This run uses the IHP SG13G2 PDK with a modified .lib file. The gates' delay, capacitance and power values were changed, so the results differ from those of the original IHP SG13G2. The other PDK files (.lef, .gds, wire RC) are unchanged.

**src/rtl/spi_exe_pkg.sv**
```systemverilog
// Shared constants, frame layout and FSM encodings for the SPI execution-unit master.
package spi_exe_pkg;

  localparam int unsigned BITS      = 20;
  localparam int unsigned CNT_W     = $clog2(BITS + 1);
  localparam int unsigned CS_W      = 3;

  localparam int unsigned ARGA_HI   = 19;
  localparam int unsigned ARGA_LO   = 16;
  localparam int unsigned ARGB_HI   = 15;
  localparam int unsigned ARGB_LO   = 12;
  localparam int unsigned OPER_HI   = 11;
  localparam int unsigned OPER_LO   = 8;
  localparam int unsigned RESULT_HI = 7;
  localparam int unsigned RESULT_LO = 4;
  localparam int unsigned FLAGS_HI  = 3;
  localparam int unsigned FLAGS_LO  = 0;

  localparam logic [CS_W-1:0] SLAVE_ID = CS_W'(3);

  localparam logic [2:0] IDLE = 3'd0;
  localparam logic [2:0] WR   = 3'd1;
  localparam logic [2:0] GAP  = 3'd2;
  localparam logic [2:0] RD   = 3'd3;
  localparam logic [2:0] DONE = 3'd4;

  typedef logic [BITS-1:0] frame_t;

  // Write frame: operands in the top nibbles, response fields zero.
  function automatic frame_t make_frame(input logic [3:0] a, input logic [3:0] b,
                                        input logic [3:0] op);
    return {a, b, op, 8'h00};
  endfunction

endpackage

```
**src/rtl/spi_exe_master_sclk_gen.sv**
```systemverilog
// SCLK divider: CLK_DIV i_clk cycles per half-period, idle low while disabled.
module spi_sclk_gen
  #(parameter int unsigned CLK_DIV = 4)
  (
    input  logic i_clk,
    input  logic i_rst,
    input  logic i_en,
    output logic o_sclk,
    output logic o_rise_stb,
    output logic o_fall_stb
  );

  localparam int unsigned DIV_W = (CLK_DIV > 1) ? $clog2(CLK_DIV) : 1;

  logic [DIV_W-1:0] cnt;
  logic             wrap_c;

  assign wrap_c     = i_en && (cnt == DIV_W'(CLK_DIV - 1));
  assign o_rise_stb = wrap_c && !o_sclk;
  assign o_fall_stb = wrap_c && o_sclk;

  always_ff @(posedge i_clk or negedge i_rst) begin
    if (!i_rst) begin
      cnt    <= '0;
      o_sclk <= 1'b0;
    end else if (!i_en) begin
      cnt    <= '0;
      o_sclk <= 1'b0;
    end else begin
      cnt <= wrap_c ? '0 : cnt + DIV_W'(1);
      if (wrap_c) o_sclk <= !o_sclk;
    end
  end

endmodule

```
**src/rtl/spi_exe_master.sv**
```systemverilog
// SPI master for the execution unit: write frame, deselected gap, read-back frame, then result.
module spi_exe_master
  import spi_exe_pkg::*;
  #(parameter int unsigned CLK_DIV    = 4,
    parameter int unsigned GAP_CYCLES = 3)
  (
    input  logic            i_clk,
    input  logic            i_rst,
    input  logic            i_start,
    input  logic [3:0]      i_argA,
    input  logic [3:0]      i_argB,
    input  logic [3:0]      i_oper,
    output logic            o_busy,
    output logic            o_done,
    output logic [3:0]      o_result,
    output logic [3:0]      o_flags,
    output logic            o_err,
    output logic            o_sclk,
    output logic            o_mosi,
    input  logic            i_miso,
    output logic [CS_W-1:0] o_cs
  );

  logic [2:0]             state, state_nxt;
  logic [BITS-2:0]        tx;
  frame_t                 rx;
  logic [ARGA_HI:OPER_LO] echo;
  logic [CNT_W-1:0]       bit_cnt;
  frame_t                 ld_c;
  logic                   sclk_en_c, rise_stb, fall_stb;
  logic                   accept_c, frame_end_c, gap_end_c;

  assign sclk_en_c   = (state == WR) || (state == GAP) || (state == RD);
  assign accept_c    = (state == IDLE) && i_start && !o_busy;
  assign frame_end_c = fall_stb && (bit_cnt == CNT_W'(BITS));
  assign gap_end_c   = fall_stb && (bit_cnt == CNT_W'(GAP_CYCLES));

  spi_sclk_gen #(.CLK_DIV(CLK_DIV)) u_sclk_gen (
    .i_clk      (i_clk),
    .i_rst      (i_rst),
    .i_en       (sclk_en_c),
    .o_sclk     (o_sclk),
    .o_rise_stb (rise_stb),
    .o_fall_stb (fall_stb)
  );

  // Frame to load: fresh operands at accept, the latched copy for the read frame.
  always_comb begin
    ld_c = make_frame(echo[ARGA_HI:ARGA_LO], echo[ARGB_HI:ARGB_LO], echo[OPER_HI:OPER_LO]);
    if (state == IDLE) ld_c = make_frame(i_argA, i_argB, i_oper);
  end

  always_ff @(posedge i_clk or negedge i_rst) begin
    if (!i_rst) state <= IDLE;
    else        state <= state_nxt;
  end

  always_comb begin
    state_nxt = state;
    case (state)
      IDLE:    if (accept_c)    state_nxt = WR;
      WR:      if (frame_end_c) state_nxt = GAP;
      GAP:     if (gap_end_c)   state_nxt = RD;
      RD:      if (frame_end_c) state_nxt = DONE;
      DONE:                     state_nxt = IDLE;
      default:                  state_nxt = IDLE;
    endcase
  end

  always_ff @(posedge i_clk or negedge i_rst) begin
    if (!i_rst) begin
      tx       <= '0;
      rx       <= '0;
      echo     <= '0;
      bit_cnt  <= '0;
      o_busy   <= 1'b0;
      o_done   <= 1'b0;
      o_result <= '0;
      o_flags  <= '0;
      o_err    <= 1'b0;
      o_mosi   <= 1'b0;
      o_cs     <= '0;
    end else begin
      o_done <= 1'b0;
      if (o_done) o_busy <= 1'b0;
      // Rises are counted per window; the counter saturates and never wraps.
      if (rise_stb && (bit_cnt != CNT_W'(BITS))) bit_cnt <= bit_cnt + CNT_W'(1);
      case (state)
        IDLE: begin
          if (accept_c) begin
            echo    <= {i_argA, i_argB, i_oper};
            tx      <= ld_c[BITS-2:0];
            o_mosi  <= ld_c[BITS-1];
            o_cs    <= SLAVE_ID;
            o_busy  <= 1'b1;
            bit_cnt <= '0;
          end
        end
        WR, RD: begin
          if (rise_stb && (state == RD)) rx <= {rx[BITS-2:0], i_miso};
          if (frame_end_c) begin
            o_cs    <= '0;
            o_mosi  <= 1'b0;
            bit_cnt <= '0;
          end else if (fall_stb) begin
            o_mosi <= tx[BITS-2];
            tx     <= {tx[BITS-3:0], 1'b0};
          end
        end
        GAP: begin
          if (gap_end_c) begin
            o_cs    <= SLAVE_ID;
            tx      <= ld_c[BITS-2:0];
            o_mosi  <= ld_c[BITS-1];
            bit_cnt <= '0;
          end
        end
        DONE: begin
          o_result <= rx[RESULT_HI:RESULT_LO];
          o_flags  <= rx[FLAGS_HI:FLAGS_LO];
          o_err    <= (rx[ARGA_HI:OPER_LO] != echo);
          o_done   <= 1'b1;
        end
        default: ;
      endcase
    end
  end

endmodule

```
**config.mk**
```make
export PLATFORM = ihp-sg13g2
export DESIGN_NAME = spi_exe_master
export DESIGN_NICKNAME = d
export VERILOG_FILES = /design/src/rtl/spi_exe_pkg.sv /design/src/rtl/spi_exe_master_sclk_gen.sv /design/src/rtl/spi_exe_master.sv
export SDC_FILE = /design/constraint.sdc
export NUM_CORES = 1
export LEC_CHECK = 0
export ABC_AREA = 0
export BUFFER_PORTS_ARGS = -buffer_cell sg13g2_buf_2
export CAP_MARGIN = 20
export CORE_MARGIN = 22
export CORE_UTILIZATION = 58
export CTS_CLUSTER_DIAMETER = 200
export DETAILED_ROUTE_END_ITERATION = 8
export GPL_TIMING_DRIVEN = 0
export LIB_FILES = /design/modified/sg13g2_stdcell_typ_1p20V_25C.lib
export PLACE_DENSITY = 0.82
export SLEW_MARGIN = 20
export SYNTH_ARGS = -nofsm -noshare
export SYNTH_HDL_FRONTEND = slang
export SYNTH_SLANG_ARGS = --single-unit
```
**constraint.sdc**
```tcl
create_clock -name i_clk -period 1.05 [get_ports i_clk]
set_input_delay 0.1575 -clock i_clk [delete_from_list [all_inputs] [get_ports i_clk]]
set_output_delay 0.1575 -clock i_clk [all_outputs]
set_load 0.01 [all_outputs]
```
**ihp-sg13g2_excerpts/config.mk**
```make
# From ihp-sg13g2/config.mk (excerpt)
# A value set with ?= is a default, which the design's own settings replace.
export DONT_USE_CELLS += \
sg13g2_lgcp_1 \
sg13g2_sighold \
sg13g2_slgcp_1 \
sg13g2_dfrbp_2
export MIN_ROUTING_LAYER    ?= Metal2
export MAX_ROUTING_LAYER    ?= Metal5
```
**ihp-sg13g2_excerpts/tech.lef**
```lef
# From ihp-sg13g2/lef/sg13g2_tech.lef (excerpt)
LAYER Metal1
  TYPE ROUTING ;
  DIRECTION HORIZONTAL ;
  PITCH 0.42 ;
  WIDTH 0.16 ;
END Metal1
LAYER Metal2
  TYPE ROUTING ;
  DIRECTION VERTICAL ;
  PITCH 0.48 ;
  WIDTH 0.20 ;
END Metal2
LAYER Metal3
  TYPE ROUTING ;
  DIRECTION HORIZONTAL ;
  PITCH 0.42 ;
  WIDTH 0.20 ;
END Metal3
LAYER Metal4
  TYPE ROUTING ;
  DIRECTION VERTICAL ;
  PITCH 0.48 ;
  WIDTH 0.20 ;
END Metal4
LAYER Metal5
  TYPE ROUTING ;
  DIRECTION HORIZONTAL ;
  PITCH 0.42 ;
  WIDTH 0.20 ;
END Metal5
# From ihp-sg13g2/lef/sg13g2_stdcell.lef (excerpt)
SITE CoreSite
  CLASS CORE ;
  SIZE 0.48 BY 3.78 ;
END CoreSite
```
**ihp-sg13g2_excerpts/setRC.tcl**
```tcl
# From ihp-sg13g2/setRC.tcl (excerpt)
# Resistance in kohm and capacitance in pF, per um of wire. Final timing uses extracted values instead.
set_layer_rc -layer Metal2 -resistance 2.53519E-03 -capacitance 1.69121E-04
set_layer_rc -layer Metal3 -resistance 1.54329E-03 -capacitance 1.82832E-04
set_layer_rc -layer Metal4 -resistance 6.31424E-04 -capacitance 1.66454E-04
set_layer_rc -layer Metal5 -resistance 6.84051E-04 -capacitance 8.57431E-05
set_wire_rc -signal -resistance 2.07259E-03 -capacitance 1.73072E-04
set_wire_rc -clock -resistance 2.48603E-03 -capacitance 1.44812E-04
```
**ihp-sg13g2_excerpts/modified/cells.lib**
```liberty
/* Modified .lib (not the original IHP SG13G2 values) */
/* Excerpt of the modified library that the flow read. Cells: for some kinds of gate, the type with
   the most instances after synthesis (run 1). It also covers part of the worst setup path after
   synthesis (run 1). Delay tables are given for some arcs of that path, cut to the rows and columns
   near its slews and loads. Where several tables fit an arc's edges, the slowest sets its delay;
   tables that set no delay on this path are left out. The other tables are samples, cut to their
   first index points. Everything else is left out. */
/* /design/modified/sg13g2_stdcell_typ_1p20V_25C.lib (modified) */
library (sg13g2_stdcell_typ_1p20V_25C) {
  delay_model : table_lookup;
  capacitive_load_unit (1,pf);
  leakage_power_unit : "1pW";
  time_unit : "1ns";
  voltage_unit : "1V";
  input_threshold_pct_fall : 50;
  input_threshold_pct_rise : 50;
  nom_voltage : 1.2;
  output_threshold_pct_fall : 50;
  output_threshold_pct_rise : 50;
  slew_lower_threshold_pct_fall : 20;
  slew_lower_threshold_pct_rise : 20;
  slew_upper_threshold_pct_fall : 80;
  slew_upper_threshold_pct_rise : 80;
  power_lut_template (POWER_7x7ds1) {
    variable_1 : input_transition_time;
    variable_2 : total_output_net_capacitance;
  }
  lu_table_template (TIMING_DELAY_7x7ds1) {
    variable_1 : input_net_transition;
    variable_2 : total_output_net_capacitance;
  }
  power_lut_template (passive_POWER_7x1ds1) {
    variable_1 : input_transition_time;
  }
  cell (sg13g2_a22oi_1) {
    area : 10.8486;
    cell_leakage_power : 126.367;
    pin (Y) {
      direction : "output";
      function : "!((A1*A2)+(B1*B2))";
      timing () {
        related_pin : "A1";
        timing_sense : negative_unate;
        timing_type : combinational;
        cell_rise (TIMING_DELAY_7x7ds1) {
          index_1 ("0.0186, 0.0966, 0.174");
          index_2 ("0.001, 0.0234");
          values ( \
            "0.0492085, 0.16885", \
            "0.0746455, 0.199159", \
            "0.089772, 0.224387" \
          );
        }
      }
    }
    pin (A1) {
      direction : "input";
      capacitance : 0.00332086;
      rise_capacitance : 0.00329621;
      fall_capacitance : 0.00334552;
    }
    pin (A2) {
      direction : "input";
      capacitance : 0.00331239;
      rise_capacitance : 0.00336735;
      fall_capacitance : 0.00325743;
    }
    pin (B1) {
      direction : "input";
      capacitance : 0.00325052;
      rise_capacitance : 0.0033973;
      fall_capacitance : 0.00310375;
    }
    pin (B2) {
      direction : "input";
      capacitance : 0.00322647;
      rise_capacitance : 0.00329431;
      fall_capacitance : 0.00315864;
    }
  }
  cell (sg13g2_and3_1) {
    area : 12.7008;
    cell_leakage_power : 123.196;
    pin (X) {
      direction : "output";
      function : "(A*B*C)";
      timing () {
        related_pin : "A";
        timing_sense : positive_unate;
        timing_type : combinational;
        cell_rise (TIMING_DELAY_7x7ds1) {
          index_1 ("0.0186, 0.0966, 0.174");
          index_2 ("0.001, 0.0234, 0.039");
          values ( \
            "0.0737183, 0.135717, 0.171766", \
            "0.099794, 0.162211, 0.198497", \
            "0.118776, 0.182452, 0.218755" \
          );
        }
      }
    }
    pin (A) {
      direction : "input";
      capacitance : 0.00210465;
      rise_capacitance : 0.00209874;
      fall_capacitance : 0.00211055;
    }
    pin (B) {
      direction : "input";
      capacitance : 0.00208696;
      rise_capacitance : 0.00212192;
      fall_capacitance : 0.002052;
    }
    pin (C) {
      direction : "input";
      capacitance : 0.00209366;
      rise_capacitance : 0.00213859;
      fall_capacitance : 0.00204873;
    }
  }
  cell (sg13g2_buf_1) {
    area : 7.2576;
    cell_leakage_power : 98.1821;
    pin (X) {
      direction : "output";
      function : "A";
    }
    pin (A) {
      direction : "input";
      capacitance : 0.00183335;
      rise_capacitance : 0.00185711;
      fall_capacitance : 0.00180958;
    }
  }
  cell (sg13g2_buf_4) {
    area : 14.5152;
    pin (X) {
      direction : "output";
      function : "A";
      timing () {
        related_pin : "A";
        timing_sense : positive_unate;
        timing_type : combinational;
        cell_rise (TIMING_DELAY_7x7ds1) {
          index_1 ("0.0186, 0.0966");
          index_2 ("0.001, 0.0936");
          values ( \
            "0.0439349, 0.0908126", \
            "0.0697884, 0.117399" \
          );
        }
      }
    }
    pin (A) {
      direction : "input";
      capacitance : 0.00299874;
      rise_capacitance : 0.00312595;
      fall_capacitance : 0.00287154;
    }
  }
  cell (sg13g2_dfrbpq_1) {
    area : 48.9888;
    cell_leakage_power : 484.99;
    pin (Q) {
      direction : "output";
      function : "IQ";
      timing () {
        related_pin : "CLK";
        timing_sense : non_unate;
        timing_type : rising_edge;
        cell_rise (TIMING_DELAY_7x7ds1) {
          index_1 ("0.0186, 0.0966, 0.174");
          index_2 ("0.001, 0.0234");
          values ( \
            "0.142244, 0.201616", \
            "0.176434, 0.236329", \
            "0.199792, 0.259578" \
          );
        }
      }
    }
    pin (CLK) {
      direction : "input";
      capacitance : 0.00271429;
      rise_capacitance : 0.00290996;
      fall_capacitance : 0.002486;
      internal_power () {
        rise_power (passive_POWER_7x1ds1) {
          index_1 ("0.0186, 0.0966");
          values ( \
            "0.0201052, 0.0194021" \
          );
        }
      }
    }
    pin (D) {
      direction : "input";
      capacitance : 0.00139123;
      rise_capacitance : 0.00138134;
      fall_capacitance : 0.00140113;
    }
    pin (RESET_B) {
      direction : "input";
      capacitance : 0.00498493;
      rise_capacitance : 0.00499466;
      fall_capacitance : 0.00497681;
    }
    ff (IQ,IQN) {
      clear : "RESET_B'";
      clocked_on : "CLK";
      next_state : "D";
    }
  }
  cell (sg13g2_inv_1) {
    area : 5.4432;
    cell_leakage_power : 54.1828;
    pin (Y) {
      direction : "output";
      function : "!(A)";
      timing () {
        related_pin : "A";
        timing_sense : negative_unate;
        timing_type : combinational;
        cell_rise (TIMING_DELAY_7x7ds1) {
          index_1 ("0.0186, 0.0966, 0.174");
          index_2 ("0.001, 0.0234, 0.039");
          values ( \
            "0.0150122, 0.0619747, 0.09354", \
            "0.0290784, 0.0929867, 0.12581", \
            "0.0361053, 0.117552, 0.154203" \
          );
        }
      }
    }
    pin (A) {
      direction : "input";
      capacitance : 0.00223661;
      rise_capacitance : 0.00227698;
      fall_capacitance : 0.00219625;
    }
  }
  cell (sg13g2_mux2_1) {
    area : 18.144;
    cell_leakage_power : 165.047;
    pin (X) {
      direction : "output";
      function : "(!S*A0)+(S*A1)";
      timing () {
        related_pin : "S";
        timing_sense : negative_unate;
        timing_type : combinational;
        when : "(A0 * !A1)";
        cell_fall (TIMING_DELAY_7x7ds1) {
          index_1 ("0.0186, 0.0966");
          index_2 ("0.001, 0.0234");
          values ( \
            "0.079006, 0.11667", \
            "0.0980354, 0.135658" \
          );
        }
      }
      internal_power () {
        related_pin : "S";
        rise_power (POWER_7x7ds1) {
          index_1 ("0.0186, 0.0966");
          index_2 ("0.001, 0.0234, 0.039");
          values ( \
            "0.011709, 0.0122, 0.0122355", \
            "0.0115912, 0.0120573, 0.0121326" \
          );
        }
      }
    }
    pin (A0) {
      direction : "input";
      capacitance : 0.00250249;
      rise_capacitance : 0.00254071;
      fall_capacitance : 0.00246427;
    }
    pin (A1) {
      direction : "input";
      capacitance : 0.00259615;
      rise_capacitance : 0.00263421;
      fall_capacitance : 0.00255809;
    }
    pin (S) {
      direction : "input";
      capacitance : 0.00454528;
      rise_capacitance : 0.00458693;
      fall_capacitance : 0.00450363;
    }
  }
  cell (sg13g2_nand2_1) {
    area : 7.2576;
    cell_leakage_power : 56.8719;
    pin (Y) {
      direction : "output";
      function : "!(A*B)";
      timing () {
        related_pin : "A";
        timing_sense : negative_unate;
        timing_type : combinational;
        cell_fall (TIMING_DELAY_7x7ds1) {
          index_1 ("0.0186, 0.0966, 0.174");
          index_2 ("0.001, 0.0234");
          values ( \
            "0.023215, 0.0955893", \
            "0.040757, 0.127511", \
            "0.050645, 0.154922" \
          );
        }
      }
    }
    pin (A) {
      direction : "input";
      capacitance : 0.00245304;
      rise_capacitance : 0.00248849;
      fall_capacitance : 0.00241759;
    }
    pin (B) {
      direction : "input";
      capacitance : 0.0025314;
      rise_capacitance : 0.00263163;
      fall_capacitance : 0.00243117;
    }
  }
  cell (sg13g2_nor2_1) {
    area : 7.2576;
    cell_leakage_power : 53.071;
    pin (Y) {
      direction : "output";
      function : "!(A+B)";
    }
    pin (A) {
      direction : "input";
      capacitance : 0.00231092;
      rise_capacitance : 0.00228926;
      fall_capacitance : 0.00233258;
    }
    pin (B) {
      direction : "input";
      capacitance : 0.00221849;
      rise_capacitance : 0.00227451;
      fall_capacitance : 0.00216246;
    }
  }
  cell (sg13g2_nor4_2) {
    area : 21.7728;
    pin (Y) {
      direction : "output";
      function : "!(A+B+C+D)";
      timing () {
        related_pin : "B";
        timing_sense : negative_unate;
        timing_type : combinational;
        cell_rise (TIMING_DELAY_7x7ds1) {
          index_1 ("0.0186, 0.0966, 0.174");
          index_2 ("0.001, 0.0468, 0.078");
          values ( \
            "0.0755454, 0.270658, 0.401663", \
            "0.0935581, 0.289615, 0.420882", \
            "0.105282, 0.304691, 0.436235" \
          );
        }
      }
    }
    pin (A) {
      direction : "input";
      capacitance : 0.00437675;
      rise_capacitance : 0.00432619;
      fall_capacitance : 0.0044273;
    }
    pin (B) {
      direction : "input";
      capacitance : 0.00434504;
      rise_capacitance : 0.00433186;
      fall_capacitance : 0.00435822;
    }
    pin (C) {
      direction : "input";
      capacitance : 0.00431077;
      rise_capacitance : 0.00433211;
      fall_capacitance : 0.00428942;
    }
    pin (D) {
      direction : "input";
      capacitance : 0.00420582;
      rise_capacitance : 0.0043462;
      fall_capacitance : 0.00406544;
    }
  }
  cell (sg13g2_o21ai_1) {
    area : 9.072;
    cell_leakage_power : 101.312;
    pin (Y) {
      direction : "output";
      function : "!((A1+A2)*B1)";
      timing () {
        related_pin : "A1";
        timing_sense : negative_unate;
        timing_type : combinational;
        cell_rise (TIMING_DELAY_7x7ds1) {
          index_1 ("0.0186, 0.0966");
          index_2 ("0.001, 0.0234");
          values ( \
            "0.0507995, 0.169957", \
            "0.0724647, 0.194584" \
          );
        }
      }
    }
    pin (A1) {
      direction : "input";
      capacitance : 0.00357384;
      rise_capacitance : 0.00367203;
      fall_capacitance : 0.00347566;
    }
    pin (A2) {
      direction : "input";
      capacitance : 0.00354104;
      rise_capacitance : 0.00373919;
      fall_capacitance : 0.00334288;
    }
    pin (B1) {
      direction : "input";
      capacitance : 0.00340221;
      rise_capacitance : 0.0034976;
      fall_capacitance : 0.00330682;
    }
  }
  cell (sg13g2_or2_1) {
    area : 9.072;
    cell_leakage_power : 106.852;
    pin (X) {
      direction : "output";
      function : "(A+B)";
      timing () {
        related_pin : "A";
        timing_sense : positive_unate;
        timing_type : combinational;
        cell_rise (TIMING_DELAY_7x7ds1) {
          index_1 ("0.0186, 0.0966, 0.174");
          index_2 ("0.001, 0.0234, 0.039");
          values ( \
            "0.03382, 0.0734046, 0.0994644", \
            "0.0561182, 0.0960168, 0.122108", \
            "0.0704982, 0.110918, 0.136985" \
          );
        }
      }
    }
    pin (A) {
      direction : "input";
      capacitance : 0.00204906;
      rise_capacitance : 0.00204122;
      fall_capacitance : 0.0020569;
    }
    pin (B) {
      direction : "input";
      capacitance : 0.00190661;
      rise_capacitance : 0.00194964;
      fall_capacitance : 0.00186357;
    }
  }
  cell (sg13g2_tielo) {
    area : 7.2576;
    cell_leakage_power : 42.229;
    pin (L_LO) {
      direction : "output";
      function : "0";
    }
  }
  cell (sg13g2_xnor2_1) {
    area : 14.5152;
    cell_leakage_power : 249.302;
    pin (Y) {
      direction : "output";
      function : "!(A^B)";
      timing () {
        related_pin : "A";
        timing_sense : non_unate;
        timing_type : combinational;
        cell_rise (TIMING_DELAY_7x7ds1) {
          index_1 ("0.0186, 0.0966, 0.174");
          index_2 ("0.001, 0.0234, 0.039");
          values ( \
            "0.0473246, 0.162181, 0.240422", \
            "0.0712859, 0.190167, 0.268725", \
            "0.0861711, 0.214339, 0.293575" \
          );
        }
      }
      internal_power () {
        related_pin : "B";
        rise_power (POWER_7x7ds1) {
          index_1 ("0.0186, 0.0966, 0.174");
          index_2 ("0.001, 0.0234");
          values ( \
            "0.0130456, 0.0129914", \
            "0.0124927, 0.0127512", \
            "0.0125018, 0.0127741" \
          );
        }
      }
    }
    pin (A) {
      direction : "input";
      capacitance : 0.00460987;
      rise_capacitance : 0.00463708;
      fall_capacitance : 0.00458265;
    }
    pin (B) {
      direction : "input";
      capacitance : 0.00417241;
      rise_capacitance : 0.00418988;
      fall_capacitance : 0.00415495;
    }
  }
}
```
Results with the modified .lib:
# Cells and area after synthesis (run 1), for the excerpt's cell types
# synth_cell_usage
lib_cell	count	area_um2
dfrbpq_1	67	3282.2
mux2_1	53	961.6
nand2_1	20	145.2
xnor2_1	15	217.7
a22oi_1	14	151.9
o21ai_1	12	108.9
buf_1	11	79.8
nor2_1	11	79.8
inv_1	4	21.8
or2_1	3	27.2
nor4_2	1	21.8
buf_4	1	14.5
and3_1	1	12.7
tielo	1	7.3
types not in the excerpt (17)	37	415.5
total	251	5547.9

# Worst setup path after synthesis (run 1), arc by arc
# Ideal clock, no wire load.
# synth_launch
kind	reg2reg
launch_clk_at_ns	0.0000
# synth_path_arcs
lib_cell	arc	edges	in_slew_ns	load_cap_pF	arc_delay_ns	t_out_ns
dfrbpq_1	CLK to Q	rise to rise	0.0000	0.0215	0.1882	0.1882
nand3_1	C to Y	rise to fall	0.0871	0.0087	0.0985	0.2867
nor4_2	B to Y	fall to rise	0.0782	0.0082	0.1199	0.4066
nand2_1	A to Y	rise to fall	0.0938	0.0118	0.0817	0.4883
nand2_2	A to Y	fall to rise	0.0677	0.0077	0.0339	0.5222
buf_4	A to X	rise to rise	0.0271	0.0459	0.0695	0.5917
mux2_1	S to X	rise to fall	0.0384	0.0014	0.0845	0.6762
# synth_capture
arrival_ns	0.6762
required_time_ns	0.9436
path_slack_ns	0.2674

Results with the modified .lib:
==> impl_metrics.py, run 1 <==
metrics = {
    "clock_network": {
        "cts_buffer_depth": 2,
        "cts_resized": 0,
        "htreeDepth": 4,
        "numCtsBuffers": 17,
        "cts_setup_buffers": 0,
        "path_clk_slew_ps": 20,
        "clk_latency_ps": 180,
        "clock-sinks": 67,
        "holdBufCountCts": 0,
        "cts_root_buffer": "buf_4",
        "cts_tree": "built",
    },
    "sta": {
        "hold_viol": 0,
        "max_slew_margin_pct": 92.1,
        "min_period_ps": 1020,
        "drv_fanout": 1,
        "grt_setup_unrepaired": "no",
        "tns_ps": 0,
        "slew_viol_final": 0,
        "fin_skew_ps": 8.46,
        "setup_viol": 0,
        "tightest_slew_ps": 198,
        "layout_setup_ws_ps": 34.9,
        "fmax_ghz": 0.985,
        "min_period_over_period_pct": 96.7,
    },
    "floorplanning": {
        "start_util_pct": 60.3,
        "dieArea_sq_um": 20100,
        "num_rows": 25,
        "boundaryPins": 32,
        "die_x_um": 142,
        "die_h_um": 142,
        "tap_cells": 0,
        "fp.coreArea_sq_um": 9210,
    },
    "logic_synthesis": {
        "synth_top_area_cell": "dfrbpq_1",
        "netlist_area_sq_um": 5550,
        "yosys-top-cells-area": "dfrbpq_1 59%, mux2_1 17%, xnor2_1 3.9%, a22oi_1 2.7%, nand2_1 2.6%",
        "syn_nets": 267,
        "ys_seq_area_share_pct": 59.2,
        "synth_top_area_share_pct": 59.2,
        "synth-seq-cells": 67,
        "ys_warn_count": 1,
        "synth_cell_types": 31,
        "syn_avg_cell_area_sq_um": 22.1,
        "postSynthCellCount": 251,
    },
    "power_and_ir_drop": {
        "power.density_nw_per_um2": 1450,
        "ir_drop_mv": 9.15,
        "p_leak_nw": 168,
    },
    "critical_path": {
        "worstSetupEndpointType": "register",
        "slowest_stage": "dfrbpq_1",
        "worstPathRequired_ps": 1130,
        "cp.arrival_ps": 1090,
        "cp-start-kind": "register",
        "critPathKind": "reg2reg",
        "critPathMaxStageDelay_ps": 150,
        "cp_top_family": "buffers and inverters",
        "critPathBufInv": 5,
        "cp_cell_sequence": "buf_8 -> buf_1 -> nor2_2 -> buf_1 -> a22oi_1 -> a21oi_2 -> nand2_2 -> buf_4 -> buf_2 -> mux2_1",
        "worst-path-max-fanout": 8,
        "cp_common_cell": "buf_1",
    },
    "grt": {
        "grt_max_degree": 17,
        "grt_pass1_wl_um": 14900,
        "antenna_found_initial": 0,
        "grt_pass1_vias": 2265,
        "grt_overflow_total": 0,
        "grt_use_total_pct": 6.93,
    },
    "routing": {
        "detail_route.iter0.violations": 132,
        "vias": 2097,
        "totalWireLength_um": 9270,
        "dr.pass1.iters": 4,
        "drc": 0,
        "wire_per_inst_um": 27.7,
        "vias_per_cell": 6.26,
        "antenna_left": 0,
        "drt-metal2-wl_um": 5160,
        "wl_metal4_um": 235,
        "metal3_length_um": 3880,
    },
    "layout": {
        "final_cell_mix": "67 x dfrbpq_1, 53 x mux2_1, 34 x buf_1, 32 x buf_2, 19 x nand2_1",
        "fill_cells": 375,
        "final_common_cell": "dfrbpq_1",
        "synthToLayoutAreaGrowth_pct": 18.6,
        "insertedDiodeCount": 0,
        "final_nets": 340,
        "drive_gt1_share_pct": 20.9,
    },
    "placed_design": {
        "place.gp.congestion": 0.483,
        "dp_hpwl_um": 6900,
        "pre_cts_ws_ps": 0.164,
        "portBuffers": 30,
    },
    "status": {
        "status": "finished with violations",
        "violations": "fanout limit",
    },
    "run": {
        "maxCapViolCount": 0,
    },
    "min_path": {
        "hp-class": "in2reg",
    },
}
stage by stage:
step                      hold WS (ps)  utilization (%)  instance area (sq um)  std cells  total power [mW]
after floorplan                    233                -                   5550        251              6.30
after global placement             238             63.2                   5820        281              6.36
after detailed placement           240             65.1                   5990        305              6.38
after CTS                         97.1             71.4                   6580        335              9.59
after global routing              69.6             71.5                   6580        335              9.69
final                              101             71.5                   6580        335              9.55
synth_stat cells:
cell      instances
dfrbpq_1         67
or2_1             3
xor2_1            4
buf_2             1
nand3b_1          1
nor4_2            1
a22oi_1          14
xnor2_1          15
tielo             1
nand2b_1          3
nand4_1           3
or4_1             1
a21o_1            2
nor2_1           11
nand2_1          20
buf_8             1
buf_4             1
inv_1             4
nor2_2            1
nand3_1           3
nor3_2            1
nand2_2           1
and3_1            1
nor2b_1           3
a21oi_1           2
nor3_1            6
mux2_1           53
nor4_1            3
a21oi_2           1
o21ai_1          12
buf_1            11
state kept, by name, summed over array words and instances, names as in the netlist:
register / cells
state: 3
echo: 12
o_flags: 4
rx: 20
o_cs: 1
o_result: 4
u_sclk_gen.cnt: 2
o_done: 1
o_busy: 1
bit_cnt: 5
tx: 11
u_sclk_gen.o_sclk: 1
o_mosi: 1
o_err: 1
cell type report:
type                            instances  area (sq um)  share of cell area, %
Buffer                                 14           127                   1.93
Sequential cell                        67          3280                   49.9
Multi-Input combinational cell        165          2110                   32.1
Timing Repair Buffer                   54           448                   6.81
Inverter                                4          21.8                  0.331
Tie cell                                1          7.26                  0.110
Clock buffer                           30           581                   8.82
layer usage:
metal	GRT usage [%]	share of wire (%)	up-vias
Metal1	-	-	1094
Metal2	18.2	56	963
Metal3	10.3	42	40
Metal4	0.212	2.5	0
Metal5	0	0	-
path summary, 6_finish.rpt:
check	startpoint	endpoint	slack (ps)	cells past startpoint
setup / recovery	state[0]	tx[14]	30	10
hold / removal	i_argA[1]	echo[17]	100	2
setup reg to reg	state[0]	tx[14]	30	10
hold reg to reg	o_flags[1]	o_flags[1]	240	1
max in group asynchronous	i_rst	state[0]	510	5
min in group asynchronous	i_rst	state[1]	270	3
where the power goes:
group | switching [mW] | internal (mW)
Sequential | 0 | 6.24
Combinational | 0.0543 | 0.0456
Clock | 0.678 | 2.53
kinds of logic (layout without fill, tap and decap cells):
family	count (synthesis)	after routing	synth area share [%]
AND/OR/NAND/NOR	62	62	9.97
AO/OA/AOI/OAI	31	31	5.75
buffers and inverters	18	102	2.68
multiplexers	53	53	17.3
flip-flops	67	67	59.2
other	1	1	0.131
XOR/XNOR	19	19	4.97
worst reg2reg max path, stage delays in order, from the launching register on:
cell and delay (ps):
dfrbpq_1 150, buf_8 50, buf_1 80, nor2_2 70, buf_1 110, a22oi_1 100, a21oi_2 90, nand2_2 60
buf_4 50, buf_2 80, mux2_1 80
Power figures use the tool's default switching activity.
==> inputs of run 2 (changes only) <==
--- a/config.mk
+++ b/config.mk
@@ -8,8 +8,11 @@
 export ABC_AREA = 0
 export BUFFER_PORTS_ARGS = -buffer_cell sg13g2_buf_2
 export CAP_MARGIN = 20
+export CELL_PAD_IN_SITES_DETAIL_PLACEMENT = 1
+export CELL_PAD_IN_SITES_GLOBAL_PLACEMENT = 1
 export CORE_MARGIN = 22
-export CORE_UTILIZATION = 58
+export CORE_UTILIZATION = 49
+export CTS_BUF_LIST = sg13g2_buf_16
 export CTS_CLUSTER_DIAMETER = 200
 export DETAILED_ROUTE_END_ITERATION = 8
 export GPL_TIMING_DRIVEN = 0
==> constraint.sdc (replaced) <==
create_clock -name i_clk -period 1.05 [get_ports i_clk]
set_input_delay 0.0525 -clock i_clk [delete_from_list [all_inputs] [get_ports i_clk]]
set_output_delay 0.0525 -clock i_clk [all_outputs]
set_load 0.01 [all_outputs]
Results with the modified .lib:
==> run 2 against run 1 <==
Compared with the run above: the flow still finishes with violations (fanout limit); cell area rose by 4.1%; combinational power decreased by 1%; setup slack better by 16 ps; clock skew is 1.5 ps higher; largest cell class unchanged; largest power group unchanged; highest routed layer unchanged.
==> impl_metrics.py, run 2 (synthesis results as in run 1) <==
metrics = {
    "placed_design": {
        "dp_hpwl_um": 7350,
        "portBuffers": 30,
        "place.gp.congestion": 0.481,
        "dp_cells": 304,
    },
    "critical_path": {
        "reg2reg_from": "state[2]",
        "r2r_cells": 7,
        "worst-path-max-fanout": 8,
        "r2r_slack_ps": 50,
        "cp_common_cell": "buf_1",
        "critPathMaxStageDelay_ps": 170,
        "slowest_stage": "nor3_2",
        "r2r_end": "echo[16]",
        "worstSetupEndpointType": "register",
        "critPathKind": "reg2reg",
        "cp-start-kind": "register",
        "cp.arrival_ps": 1010,
        "worstPathRequired_ps": 1060,
        "cp_cell_sequence": "buf_1 -> buf_1 -> buf_1 -> nor3_2 -> buf_2 -> buf_1 -> mux2_1",
    },
    "sta": {
        "fmax_ghz": 1.00,
        "min_period_over_period_pct": 95.2,
        "drv_fanout": 1,
        "tightest_slew_ps": 178,
        "setup_viol": 0,
        "slew_viol_final": 0,
        "fin_skew_ps": 9.94,
        "grt_setup_unrepaired": "no",
        "hold_viol": 0,
        "min_period_ps": 999,
        "max_slew_margin_pct": 92.9,
    },
    "clock_network": {
        "clock-sinks": 67,
        "numCtsBuffers": 17,
        "holdBufCountCts": 0,
        "cts_tree": "built",
        "cts_root_buffer": "buf_16",
        "htreeDepth": 4,
        "clk_latency_ps": 120,
        "path_clk_slew_ps": 10,
        "cts_buffer_depth": 2,
    },
    "routing": {
        "totalWireLength_um": 10100,
        "wire_per_inst_um": 30.3,
        "dr.pass1.iters": 3,
        "detail_route.iter0.violations": 106,
        "vias": 2110,
        "antenna_left": 0,
        "top_layer": "Metal4",
        "vias_per_cell": 6.32,
        "drt-metal2-wl_um": 5760,
        "drc": 0,
        "wl_metal4_um": 172,
        "metal3_length_um": 4190,
    },
    "min_path": {
        "holdPathEnd": "echo[15]",
        "hp-start": "i_argB[3]",
        "hp-class": "in2reg",
        "hold_path_depth": 2,
    },
    "layout": {
        "top_register": "rx",
        "final_cells": 334,
        "seqCellArea_sq_um": 3280,
        "final_nets": 339,
        "largestRegisters": "rx x20, echo x12, tx x11",
        "largest_register_ffs": 20,
        "insertedDiodeCount": 0,
        "final_cell_mix": "67 x dfrbpq_1, 53 x mux2_1, 35 x buf_2, 30 x buf_1, 20 x nand2_1",
        "final_util_pct": 63.2,
        "fill_cells": 599,
        "final_common_cell": "dfrbpq_1",
        "drive_gt1_share_pct": 18.0,
        "multi_input_area_sq_um": 2120,
        "synthToLayoutAreaGrowth_pct": 23.4,
    },
    "floorplanning": {
        "boundaryPins": 32,
        "num_rows": 27,
        "fp.coreArea_sq_um": 10800,
        "die_x_um": 150,
        "die_h_um": 150,
        "tap_cells": 0,
        "dieArea_sq_um": 22600,
        "start_util_pct": 51.2,
    },
    "status": {
        "violations": "fanout limit",
        "status": "finished with violations",
    },
    "power_and_ir_drop": {
        "power.density_nw_per_um2": 1610,
        "netSwitchingFraction_pct": 8.26,
        "power_frac_clock_pct": 42.3,
        "p_switching_uw": 908,
        "p_leak_nw": 213,
        "combPwrFrac_pct": 0.9,
        "power_frac_seq_pct": 56.8,
        "ir_drop_mv": 20.0,
        "power_mw": 11.0,
        "p_int_mw": 10.1,
    },
    "grt": {
        "grt_pass1_wl_um": 15600,
        "grt_pass1_vias": 2307,
        "antenna_found_initial": 0,
        "grt_overflow_total": 0,
        "grt_use_total_pct": 6.51,
        "grt_max_degree": 17,
    },
    "run": {
        "maxCapViolCount": 0,
    },
}
==> run 2: changes by cell type in the layout (fill, tap and decap cells not counted), sizes merged <==
cell and delta:
buf -14, inv +13
==> run 2: how the worst max path moves through the flow <==
stage                            startpoint        to  cells after the start
after floorplan           u_sclk_gen.o_sclk    tx[10]                      6
after global placement    u_sclk_gen.cnt[0]    tx[13]                      6
after detailed placement           state[0]    tx[12]                     10
after CTS                          state[0]     rx[6]                      8
after global routing               state[2]    o_busy                      7
final                              state[2]  echo[16]                      7
==> run 2: metrics by stage <==
stage               setup slack, ps  instance area, sq um  hold WS (ps)  TNS, ps
floorplan                       267                  5550           138        0
global placement                167                  5820           179        0
detailed placement            -41.1                  5990           181     -309
CTS                            4.06                  6830          43.6        0
global route                  0.402                  6850          24.3        0
finish                         50.7                  6850          64.9        0
==> run 2: power by group through the flow <==
stage          registers [mW]  clock network (mW)  logic (mW)
6_report                 6.25                4.65      0.0989
5_1_grt                  6.25                4.78       0.107
4_1_cts                  6.25                4.69      0.0989
3_5_place_dp             6.28                   0      0.0976
3_3_place_gp             6.28                   0      0.0821
2_1_floorplan            6.28                   0      0.0185
==> run 2: worst max-delay path, delay by kind of cell, from the launching register on <==
| kind | cells | cell delay, ps |
|---|---|---|
| muxes | 1 | 110 |
| buffers and inverters | 5 | 480 |
| and+or+nand+nor | 1 | 170 |
| DFF | 1 | 150 |
==> run 2: repair_timing <==
| item | in CTS | in global routing |
|---|---|---|
| gates resized for setup | 2 | 3 |
| setup buffers | 0 | 0 |
| endpoints found under the setup margin | 8 | 26 |
| pin swaps | 0 | 0 |
| cloned | 0 | 0 |
==> run 2: cell type report <==
| class | count | area share (%) |
|---|---|---|
| sequential | 67 | 47.9 |
| multi-input combinational | 165 | 31.0 |
| clock buffer | 17 | 11.3 |
| timing repair buffer | 53 | 6.52 |
| buffer | 14 | 1.85 |
| clock inverter | 13 | 1.03 |
| inverter | 4 | 0.318 |
| tie | 1 | 0.106 |
==> run 2: routing by layer <==
layer	GRT usage, %	vias up
Metal1	-	1097
Metal4	0.313	0
Metal5	0	-
Metal2	16.7	990
Metal3	9.87	23
==> inputs of run 3 (changes only) <==
--- a/config.mk
+++ b/config.mk
@@ -5,19 +5,19 @@
 export SDC_FILE = /design/constraint.sdc
 export NUM_CORES = 1
 export LEC_CHECK = 0
-export ABC_AREA = 0
+export ABC_AREA = 1
 export BUFFER_PORTS_ARGS = -buffer_cell sg13g2_buf_2
 export CAP_MARGIN = 20
 export CELL_PAD_IN_SITES_DETAIL_PLACEMENT = 1
 export CELL_PAD_IN_SITES_GLOBAL_PLACEMENT = 1
 export CORE_MARGIN = 22
-export CORE_UTILIZATION = 49
+export CORE_UTILIZATION = 50
 export CTS_BUF_LIST = sg13g2_buf_16
 export CTS_CLUSTER_DIAMETER = 200
 export DETAILED_ROUTE_END_ITERATION = 8
 export GPL_TIMING_DRIVEN = 0
 export LIB_FILES = /design/modified/sg13g2_stdcell_typ_1p20V_25C.lib
-export PLACE_DENSITY = 0.82
+export PLACE_DENSITY = 0.87
 export SLEW_MARGIN = 20
 export SYNTH_ARGS = -nofsm -noshare
 export SYNTH_HDL_FRONTEND = slang
==> constraint.sdc (replaced) <==
create_clock -name i_clk -period 1.3 [get_ports i_clk]
set_input_delay 0.065 -clock i_clk [delete_from_list [all_inputs] [get_ports i_clk]]
set_output_delay 0.065 -clock i_clk [all_outputs]
set_load 0.01 [all_outputs]
Results with the modified .lib:
==> run 3 against run 2 <==
Compared with the run above: the run still ends with fanout limit unresolved; critical path depth grew 1; clock power shrank 19%; sequential power shrank 20%; critical path type unchanged; critical endpoint is now rx[2]; largest power group unchanged.
==> impl_metrics.py, run 3 <==
metrics = {
    "status": {
        "status": "finished with violations",
        "violations": "fanout limit",
    },
    "logic_synthesis": {
        "netlist_area_sq_um": 6100,
        "syn_nets": 413,
        "yosys-top-cells-count": "86 x nand2_1, 67 x dfrbpq_1, 47 x inv_1",
        "syn_avg_cell_area_sq_um": 15.4,
        "yosys-top-cells-area": "dfrbpq_1 54%, nand2_1 10%, o21ai_1 5.7%, nand3_1 5.4%, nand2_2 4.6%",
        "synth_top_area_share_pct": 53.8,
        "synth.most_common_cell": "nand2_1",
        "synth_top_area_cell": "dfrbpq_1",
        "synth_cell_types": 24,
        "synth-seq-cells": 67,
        "ys_warn_count": 1,
        "postSynthCellCount": 397,
        "ys_seq_area_share_pct": 53.8,
        "synth_flop_cell": "dfrbpq_1",
    },
    "sta": {
        "hold_viol": 0,
        "fmax_ghz": 1.01,
        "drv_fanout": 1,
        "max_slew_margin_pct": 89.5,
        "grt_setup_unrepaired": "no",
        "slew_viol_final": 0,
        "tns_ps": 0,
        "fin_skew_ps": 2.34,
        "hold_slack_ps": 77.6,
        "setup_viol": 0,
        "tightest_slew_ps": 263,
        "min_period_over_period_pct": 76.5,
        "min_period_ps": 994,
    },
    "routing": {
        "vias": 2891,
        "antenna_left": 0,
        "drc": 0,
        "metal3_length_um": 5110,
        "top_layer": "Metal4",
        "wl_metal4_um": 505,
        "detail_route.iter0.violations": 221,
        "vias_per_cell": 5.99,
        "wire_per_inst_um": 27.6,
        "totalWireLength_um": 13300,
        "dr.pass1.iters": 4,
        "drt-metal2-wl_um": 7690,
    },
    "layout": {
        "final_nets": 488,
        "fill_cells": 792,
        "largest_register_ffs": 20,
        "insertedDiodeCount": 0,
        "final_common_cell": "nand2_1",
        "multi_input_area_sq_um": 2360,
        "drive_gt1_share_pct": 20.1,
        "top_register": "rx",
        "seqCellArea_sq_um": 3280,
        "largestRegisters": "rx x20, echo x12, tx x11",
        "synthToLayoutAreaGrowth_pct": 21.4,
        "final_cell_mix": "86 x nand2_1, 67 x dfrbpq_1, 60 x inv_1, 38 x o21ai_1",
    },
    "floorplanning": {
        "start_util_pct": 50.6,
        "dieArea_sq_um": 23800,
        "boundaryPins": 32,
        "num_rows": 29,
        "die_x_um": 154,
        "die_h_um": 154,
        "fp.coreArea_sq_um": 12000,
        "tap_cells": 0,
    },
    "run": {
        "maxCapViolCount": 0,
    },
    "min_path": {
        "hp-class": "in2reg",
    },
    "grt": {
        "grt_max_degree": 17,
        "grt_pass1_vias": 2991,
        "grt_overflow_total": 0,
        "grt_use_total_pct": 7.94,
        "grt_pass1_wl_um": 20600,
        "antenna_found_initial": 0,
    },
    "clock_network": {
        "path_clk_slew_ps": 10,
        "clk_latency_ps": 110,
        "cts_resized": 0,
        "clock-sinks": 67,
        "htreeDepth": 4,
        "holdBufCountCts": 0,
        "numCtsBuffers": 17,
        "cts_buffer_depth": 2,
        "cts_tree": "built",
        "cts_root_buffer": "buf_16",
        "cts_setup_buffers": 0,
    },
    "power_and_ir_drop": {
        "ir_drop_mv": 11.0,
        "power.density_nw_per_um2": 1190,
        "p_leak_nw": 223,
    },
    "placed_design": {
        "dp_hpwl_um": 9510,
        "place.gp.congestion": 0.518,
        "portBuffers": 30,
    },
    "critical_path": {
        "r2r_slack_ps": 310,
        "worstPathRequired_ps": 1280,
        "cp-start-kind": "register",
        "worst-path-max-fanout": 8,
        "cp.arrival_ps": 970,
        "critPathKind": "reg2reg",
        "worstSetupEndpointType": "register",
    },
}
run 3: metrics by stage:
| stage | utilization (%) | cells | setup slack (ps) | area (sq um) | power [mW] |
|---|---|---|---|---|---|
| 6_report | 61.4 | 483 | 306 | 7400 | 8.82 |
| 5_1_grt | 61.4 | 483 | 240 | 7400 | 8.93 |
| 4_1_cts | 61.4 | 483 | 322 | 7400 | 8.84 |
| 3_5_place_dp | 54.4 | 453 | 343 | 6560 | 5.07 |
| 3_3_place_gp | 52.9 | 427 | 472 | 6370 | 5.05 |
| 2_1_floorplan | - | 397 | 607 | 6100 | 5.00 |
run 3: cell type report:
class / count / area share [%]
multi-input combinational: 263 / 31.8
clock inverter: 13 / 0.956
clock buffer: 17 / 10.4
tie: 1 / 0.0981
inverter: 50 / 3.75
buffer: 16 / 2.35
sequential: 67 / 44.4
timing repair buffer: 56 / 6.23
run 3: cell families (layout without fill, tap and decap cells):
| logic type | after synthesis | after routing | synth area share (%) |
|---|---|---|---|
| simple gates | 204 | 204 | 28.2 |
| flops | 67 | 67 | 53.8 |
| buf+inv | 66 | 152 | 7.41 |
| compound gates | 44 | 44 | 6.55 |
| xor+xnor | 10 | 10 | 2.38 |
| mux | 5 | 5 | 1.49 |
| other cells | 1 | 1 | 0.119 |
run 3: path summary, 6_finish.rpt:
check                           depth (start not counted)       end  startpoint
worst max register to register                          8     rx[2]    state[0]
worst min-delay path                                    3  echo[13]   i_argB[1]
worst max-delay path                                    8     rx[2]    state[0]
worst min register to register                          2    tx[15]      tx[15]
max in group asynchronous                               4    o_busy       i_rst
min in group asynchronous                               2    tx[16]       i_rst
run 3: power by group:
part | internal, mW | switching, mW
combinational | 0.0299 | 0.0430
sequential | 4.97 | 0.000173
clock | 3.07 | 0.705
run 3: worst max-delay path: stages (launching register included):
cell,delay [ps]
dfrbpq_1,230
inv_1,60
nor2_2,70
inv_2,40
nor2_1,60
nand2_2,110
buf_2,80
buf_1,100
o21ai_1,120
run 3: routing by layer:
layer / vias up / track usage [%]
Metal1: 1461 / -
Metal2: 1360 / 22.4
Metal3: 70 / 10.6
Metal5: - / 0
Metal4: 0 / 0.253
